**src/rtl/cdb_arbiter_pkg.sv**
```systemverilog
// Shared types and constants for the common data bus arbiter.
// Holds the broadcast entry layout and the pointer-width helper used by the arbiter and picker.
package cdb_arbiter_pkg;

  localparam int CDB_CHANNELS = 2;
  localparam int CDB_DATA_W   = 32;
  localparam int REG_W        = 6;

  // The result field width must match the arbiter's DATA_W parameter.
  typedef struct packed {
    logic [CDB_DATA_W-1:0] result;
    logic [REG_W-1:0]      arn;
    logic [REG_W-1:0]      rrn;
    logic                  tag;
    logic                  valid;
  } cdb_entry_t;

  function automatic int ptr_width(input int n);
    return (n > 1) ? $clog2(n) : 1;
  endfunction

endpackage

```
**src/rtl/cdb_arbiter_rr_pick2.sv**
```systemverilog
// Combinational round-robin picker: selects up to two requesters per cycle.
// The scan starts at ptr and wraps; the first hit goes to channel 0, the second to channel 1.
module rr_pick2
  import cdb_arbiter_pkg::*;
#(
  parameter int REQ_COUNT = 4,
  parameter int PTR_W     = ptr_width(REQ_COUNT)
) (
  input  logic [REQ_COUNT-1:0]                    req,
  input  logic [PTR_W-1:0]                        ptr,
  output logic [CDB_CHANNELS-1:0][REQ_COUNT-1:0]  grant,
  output logic [CDB_CHANNELS-1:0]                 grant_valid,
  output logic [PTR_W-1:0]                        last_idx
);

  always_comb begin
    int               idx;
    logic [PTR_W-1:0] sel;
    grant       = '0;
    grant_valid = '0;
    last_idx    = '0;
    idx         = 0;
    sel         = '0;
    for (int k = 0; k < REQ_COUNT; k++) begin
      idx = int'(ptr) + k;
      if (idx >= REQ_COUNT) begin
        idx = idx - REQ_COUNT;
      end
      sel = PTR_W'(idx);
      if (req[sel]) begin
        if (!grant_valid[0]) begin
          grant[0][sel]  = 1'b1;
          grant_valid[0] = 1'b1;
          last_idx       = sel;
        end else if (!grant_valid[1]) begin
          grant[1][sel]  = 1'b1;
          grant_valid[1] = 1'b1;
          last_idx       = sel;
        end
      end
    end
  end

endmodule

```
**src/rtl/cdb_arbiter.sv**
```systemverilog
// Two-channel common data bus arbiter with round-robin grants and speculative-tag flush.
// Optional build macro CDB_ARB_STATS_EN adds o_conflict_cnt, a saturating count of oversubscribed cycles.
module cdb_arbiter
  import cdb_arbiter_pkg::*;
#(
  parameter int REQ_COUNT = 4,
  parameter int DATA_W    = CDB_DATA_W
) (
  input  logic                           clock,
  input  logic                           reset,
  input  logic                           i_delete_tag,
  input  logic [REQ_COUNT-1:0]           i_req,
  input  logic [REQ_COUNT*DATA_W-1:0]    i_result,
  input  logic [REQ_COUNT*REG_W-1:0]     i_arn,
  input  logic [REQ_COUNT*REG_W-1:0]     i_rrn,
  input  logic [REQ_COUNT-1:0]           i_tag,
  output logic [REQ_COUNT-1:0]           o_ack,
  output logic [CDB_CHANNELS-1:0]        o_cdb_valid,
  output logic [CDB_CHANNELS*DATA_W-1:0] o_cdb_result,
  output logic [CDB_CHANNELS*REG_W-1:0]  o_cdb_arn,
  output logic [CDB_CHANNELS*REG_W-1:0]  o_cdb_rrn,
  output logic [CDB_CHANNELS-1:0]        o_cdb_tag
`ifdef CDB_ARB_STATS_EN
  ,
  output logic [31:0]                    o_conflict_cnt
`endif
);

  localparam int PTR_W = ptr_width(REQ_COUNT);

  logic [PTR_W-1:0]                       rr_ptr;
  logic [PTR_W-1:0]                       last_idx;
  logic [REQ_COUNT-1:0]                   killed;
  logic [REQ_COUNT-1:0]                   live;
  logic [CDB_CHANNELS-1:0][REQ_COUNT-1:0] grant;
  logic [CDB_CHANNELS-1:0]                grant_valid;
  cdb_entry_t                             chan_q [CDB_CHANNELS];
  cdb_entry_t                             chan_d [CDB_CHANNELS];

  // Speculative results are consumed without ever reaching the bus while a flush is active.
  assign killed = i_delete_tag ? (i_req & i_tag) : '0;
  assign live   = i_req & ~killed;

  rr_pick2 #(
    .REQ_COUNT (REQ_COUNT),
    .PTR_W     (PTR_W)
  ) u_pick (
    .req         (live),
    .ptr         (rr_ptr),
    .grant       (grant),
    .grant_valid (grant_valid),
    .last_idx    (last_idx)
  );

  assign o_ack = reset ? '0 : (grant[0] | grant[1] | killed);

  // Channel entries are rebuilt from fresh grants every cycle, so a tagged entry
  // that is already on the bus never survives into the next cycle.
  always_comb begin
    for (int c = 0; c < CDB_CHANNELS; c++) begin
      chan_d[c] = '0;
      for (int r = 0; r < REQ_COUNT; r++) begin
        if (grant[c][r]) begin
          chan_d[c].result = CDB_DATA_W'(i_result[r*DATA_W +: DATA_W]);
          chan_d[c].arn    = i_arn[r*REG_W +: REG_W];
          chan_d[c].rrn    = i_rrn[r*REG_W +: REG_W];
          chan_d[c].tag    = i_tag[r];
          chan_d[c].valid  = 1'b1;
        end
      end
    end
  end

  always_ff @(posedge clock) begin
    if (reset) begin
      rr_ptr <= '0;
      for (int c = 0; c < CDB_CHANNELS; c++) begin
        chan_q[c] <= '0;
      end
    end else begin
      for (int c = 0; c < CDB_CHANNELS; c++) begin
        chan_q[c] <= chan_d[c];
      end
      if (|grant_valid) begin
        rr_ptr <= (last_idx == PTR_W'(REQ_COUNT - 1)) ? '0 : last_idx + PTR_W'(1);
      end
    end
  end

  always_comb begin
    o_cdb_valid  = '0;
    o_cdb_result = '0;
    o_cdb_arn    = '0;
    o_cdb_rrn    = '0;
    o_cdb_tag    = '0;
    for (int c = 0; c < CDB_CHANNELS; c++) begin
      o_cdb_valid[c]                    = chan_q[c].valid;
      o_cdb_result[c*DATA_W +: DATA_W]  = DATA_W'(chan_q[c].result);
      o_cdb_arn[c*REG_W +: REG_W]       = chan_q[c].arn;
      o_cdb_rrn[c*REG_W +: REG_W]       = chan_q[c].rrn;
      o_cdb_tag[c]                      = chan_q[c].tag;
    end
  end

`ifdef CDB_ARB_STATS_EN
  logic [31:0] conflict_cnt;

  // Only live requests count: killed results do not compete for a channel.
  always_ff @(posedge clock) begin
    if (reset) begin
      conflict_cnt <= '0;
    end else if (($countones(live) > 2) && (conflict_cnt != 32'hFFFF_FFFF)) begin
      conflict_cnt <= conflict_cnt + 32'd1;
    end
  end

  assign o_conflict_cnt = conflict_cnt;
`endif

endmodule

```
**config.mk**
```make
export PLATFORM = ihp-sg13g2
export DESIGN_NAME = cdb_arbiter
export DESIGN_NICKNAME = d
export VERILOG_FILES = /design/src/rtl/cdb_arbiter_pkg.sv /design/src/rtl/cdb_arbiter_rr_pick2.sv /design/src/rtl/cdb_arbiter.sv
export SDC_FILE = /design/constraint.sdc
export NUM_CORES = 1
export LEC_CHECK = 0
export BUFFER_PORTS_ARGS = -buffer_cell sg13g2_buf_2
export CAP_MARGIN = 20
export CORE_MARGIN = 20
export CORE_UTILIZATION = 56
export DETAILED_ROUTE_END_ITERATION = 10
export PLACE_DENSITY = 0.86
export SETUP_SLACK_MARGIN = 0.02
export SLEW_MARGIN = 20
export SYNTH_ARGS = -nofsm -noshare
export SYNTH_HDL_FRONTEND = slang
export SYNTH_SLANG_ARGS = --single-unit
```
**constraint.sdc**
```tcl
create_clock -name clock -period 3.85 [get_ports clock]
set_input_delay 0.77 -clock clock [delete_from_list [all_inputs] [get_ports clock]]
set_output_delay 0.77 -clock clock [all_outputs]
set_load 0.02 [all_outputs]
```
==> flow_summary.ini <==
[route]
wl_um = 37000
wirelength_metal2_um = 18500
drt_iter0_drc = 888
drc = 0
routed-wl-metal4_um = 2610
routed-wl-metal3_um = 15800
vias = 7999
via_per_inst = 6.26
dr.pass1.iters = 5
avgRoutedWirePerCell_um = 28.9
ant_nets = 0

[critical_path]
reg2reg_to = chan_q[0][26]$_SDFF_PP0_
reg2reg_from = rr_ptr[1]$_SDFFE_PP0P_
crit_path_start_kind = input pin
reg2regPathDepth = 9
cp-end-kind = output port
crit_arrival_ns = 2.30
critical_path_class = in2out
required_ns = 3.08
r2r_slack_ns = 1.84
worst-path-max-fanout = 8

[placed_design]
dp.final_hpwl_um = 30300
portBuffers = 282
dp_cells = 1258
place_area_um2 = 14900
place.gp.congestion = 0.592

[power_and_ir_drop]
switchingPower_mw = 0.722
comb_power_share_pct = 20.8
p_int_mw = 2.31
power_density_nw_per_um2 = 194
pwr-share-clk_pct = 30.4
netSwitchingFraction_pct = 23.8
ir_drop_v = 0.00221
power_frac_seq_pct = 48.9
p_leak_nw = 437

[timing]
slew_viol_final = 0
tightest_slew_ns = 0.655
finalSetupViolCount = 0
max_freq_mhz = 326
hold_viol = 0
hold_ws_ns = 0.437
drv_fanout = 1
timing.final.crit_share_pct = 79.6
setup_tns_ns = 0
rsz0062_at_grt = no
relSlewSlack_pct = 73.9
fin_skew_ns = 0.0308
period_minus_slack_ns = 3.07

[hold_path]
min_to = rr_ptr[1]$_SDFFE_PP0P_
min_path_cells = 2
hold_start = rr_ptr[1]$_SDFFE_PP0P_
hold_class = reg2reg

[finish]
final_cell_mix = buf_2 (290), nand2_1 (143), buf_1 (114), o21ai_1 (110), nand3_1 (96)
final_common_cell = buf_2
area_growth_pct = 29.3
final_area_um2 = 15600
drive_above_1_share_pct = 25.8
n_antenna_cell = 0
final_cells = 1277
final_nets = 1464
final_core_util_pct = 74.3

[clock_tree]
cts_resized = 0
cts-root-buf = buf_8
cts_setup_buffers = 0
clock_latency_ns = 0.32
cts_buffers = 17
clk_path_buf_depth = 2
htree_levels = 4
hold_buffers = 0
cts_tree = built
cts.clk_slew.worst_paths_ns = 0.03
clock_sinks = 94

[synthesis]
synth.distinct_cells = 29
ys_ff_latch = 94
synth_area_leader_cell = dfrbpq_1
yosysTopAreaCellShare_pct = 38.1
syn_inst = 856
ys.warnings.count = 1
syn_avg_cell_area_um2 = 14.1
synthesis.area_um2 = 12100
synth.area.top_cells = dfrbpq_1 (38%), nand2_1 (8.6%), a22oi_1 (8.4%)
yosysSeqAreaShare_pct = 38.1

[floorplanning]
ioPinCount = 283
nWellTaps = 0
rows = 38
die_area_um2 = 34900
die_w_um = 187
start_util_pct = 57.4
dieHeight_um = 187
core-area_um2 = 21000

[global_route]
antenna_found_initial = 0
grtUsageTotal_pct = 13.8
grt_max_degree = 17
gr-total-overflow = 0
grt_pass1_wl_um = 53800
grt_pass1_vias = 7487

[status]
status = complete, but fails checks
violations = max-fanout violations

[run]
drv_cap = 0
## metal layers
layer | GRT usage (%) | up-vias | part of all wire [%]
Metal5 | 0 | - | 0.15
Metal4 | 0.195 | 15 | 7.1
Metal3 | 20.8 | 475 | 43
Metal2 | 35.7 | 3628 | 50
Metal1 | - | 3881 | -
## power by group through the flow
stage	logic (mW)	clock network, mW	registers (mW)
floorplan	0.340	0	1.55
global placement	0.606	0	1.49
detailed placement	0.616	0	1.49
CTS	0.620	0.929	1.48
global route	0.683	0.974	1.49
finish	0.631	0.922	1.48
## worst max-delay path by stage
stage          slack [ns]  depth (start not counted)       end          from
5_1_grt              0.67                         10  o_ack[1]  i_delete_tag
3_3_place_gp         0.90                         10  o_ack[1]  i_delete_tag
2_1_floorplan        1.33                         10  o_ack[3]  i_delete_tag
3_5_place_dp         0.83                         10  o_ack[1]  i_delete_tag
6_report             0.78                         10  o_ack[1]  i_delete_tag
4_1_cts              0.82                         10  o_ack[1]  i_delete_tag
## critical path: stages
cell and delay [ns]:
buf_2 0.08, buf_1 0.15, nand2_2 0.15, buf_1 0.15
a22oi_1 0.25, o21ai_1 0.29, o21ai_1 0.16, a21oi_1 0.09
nor2_1 0.09, buf_2 0.13
## area by class of cell
type / count / area [um^2]
multi-input combinational: 658 / 6060
clock inverter: 2 / 10.9
clock buffer: 17 / 749
timing repair buffer: 404 / 3460
fill: 1007 / 5410
sequential: 94 / 4600
inverter: 8 / 49.0
tie: 94 / 682
## cells by family after synthesis
family	share of synthesized area [%]
simple gates	30.2
compound gates	20.0
flops	38.1
other cells	0.0601
buf+inv	11.6
## through the flow
step	setup WS [ns]	power (mW)
6_report	0.785	3.04
5_1_grt	0.667	3.15
4_1_cts	0.822	3.03
3_5_place_dp	0.832	2.11
3_3_place_gp	0.900	2.10
2_1_floorplan	1.33	1.89
## registers in the layout, summed over array words and instances, names as in the netlist
register and cells:
rr_ptr 2, chan_q 92
## synth_stat cells
cell / instances
and2_1: 49
tiehi: 1
buf_1: 27
a21oi_2: 2
buf_8: 10
dfrbpq_1: 94
nor3_1: 88
inv_1: 7
nand3_1: 96
a221oi_1: 14
or2_1: 2
a22oi_1: 93
o21ai_1: 110
nor2_1: 11
and3_1: 1
nor2b_1: 2
a21oi_1: 15
nand4_1: 5
buf_4: 19
buf_2: 31
inv_4: 1
nand2_1: 143
a21o_1: 3
and2_2: 3
nor3_2: 10
nand2_2: 5
buf_16: 8
nand2b_1: 5
nand2b_2: 1
(Power assumes the default switching activity.)
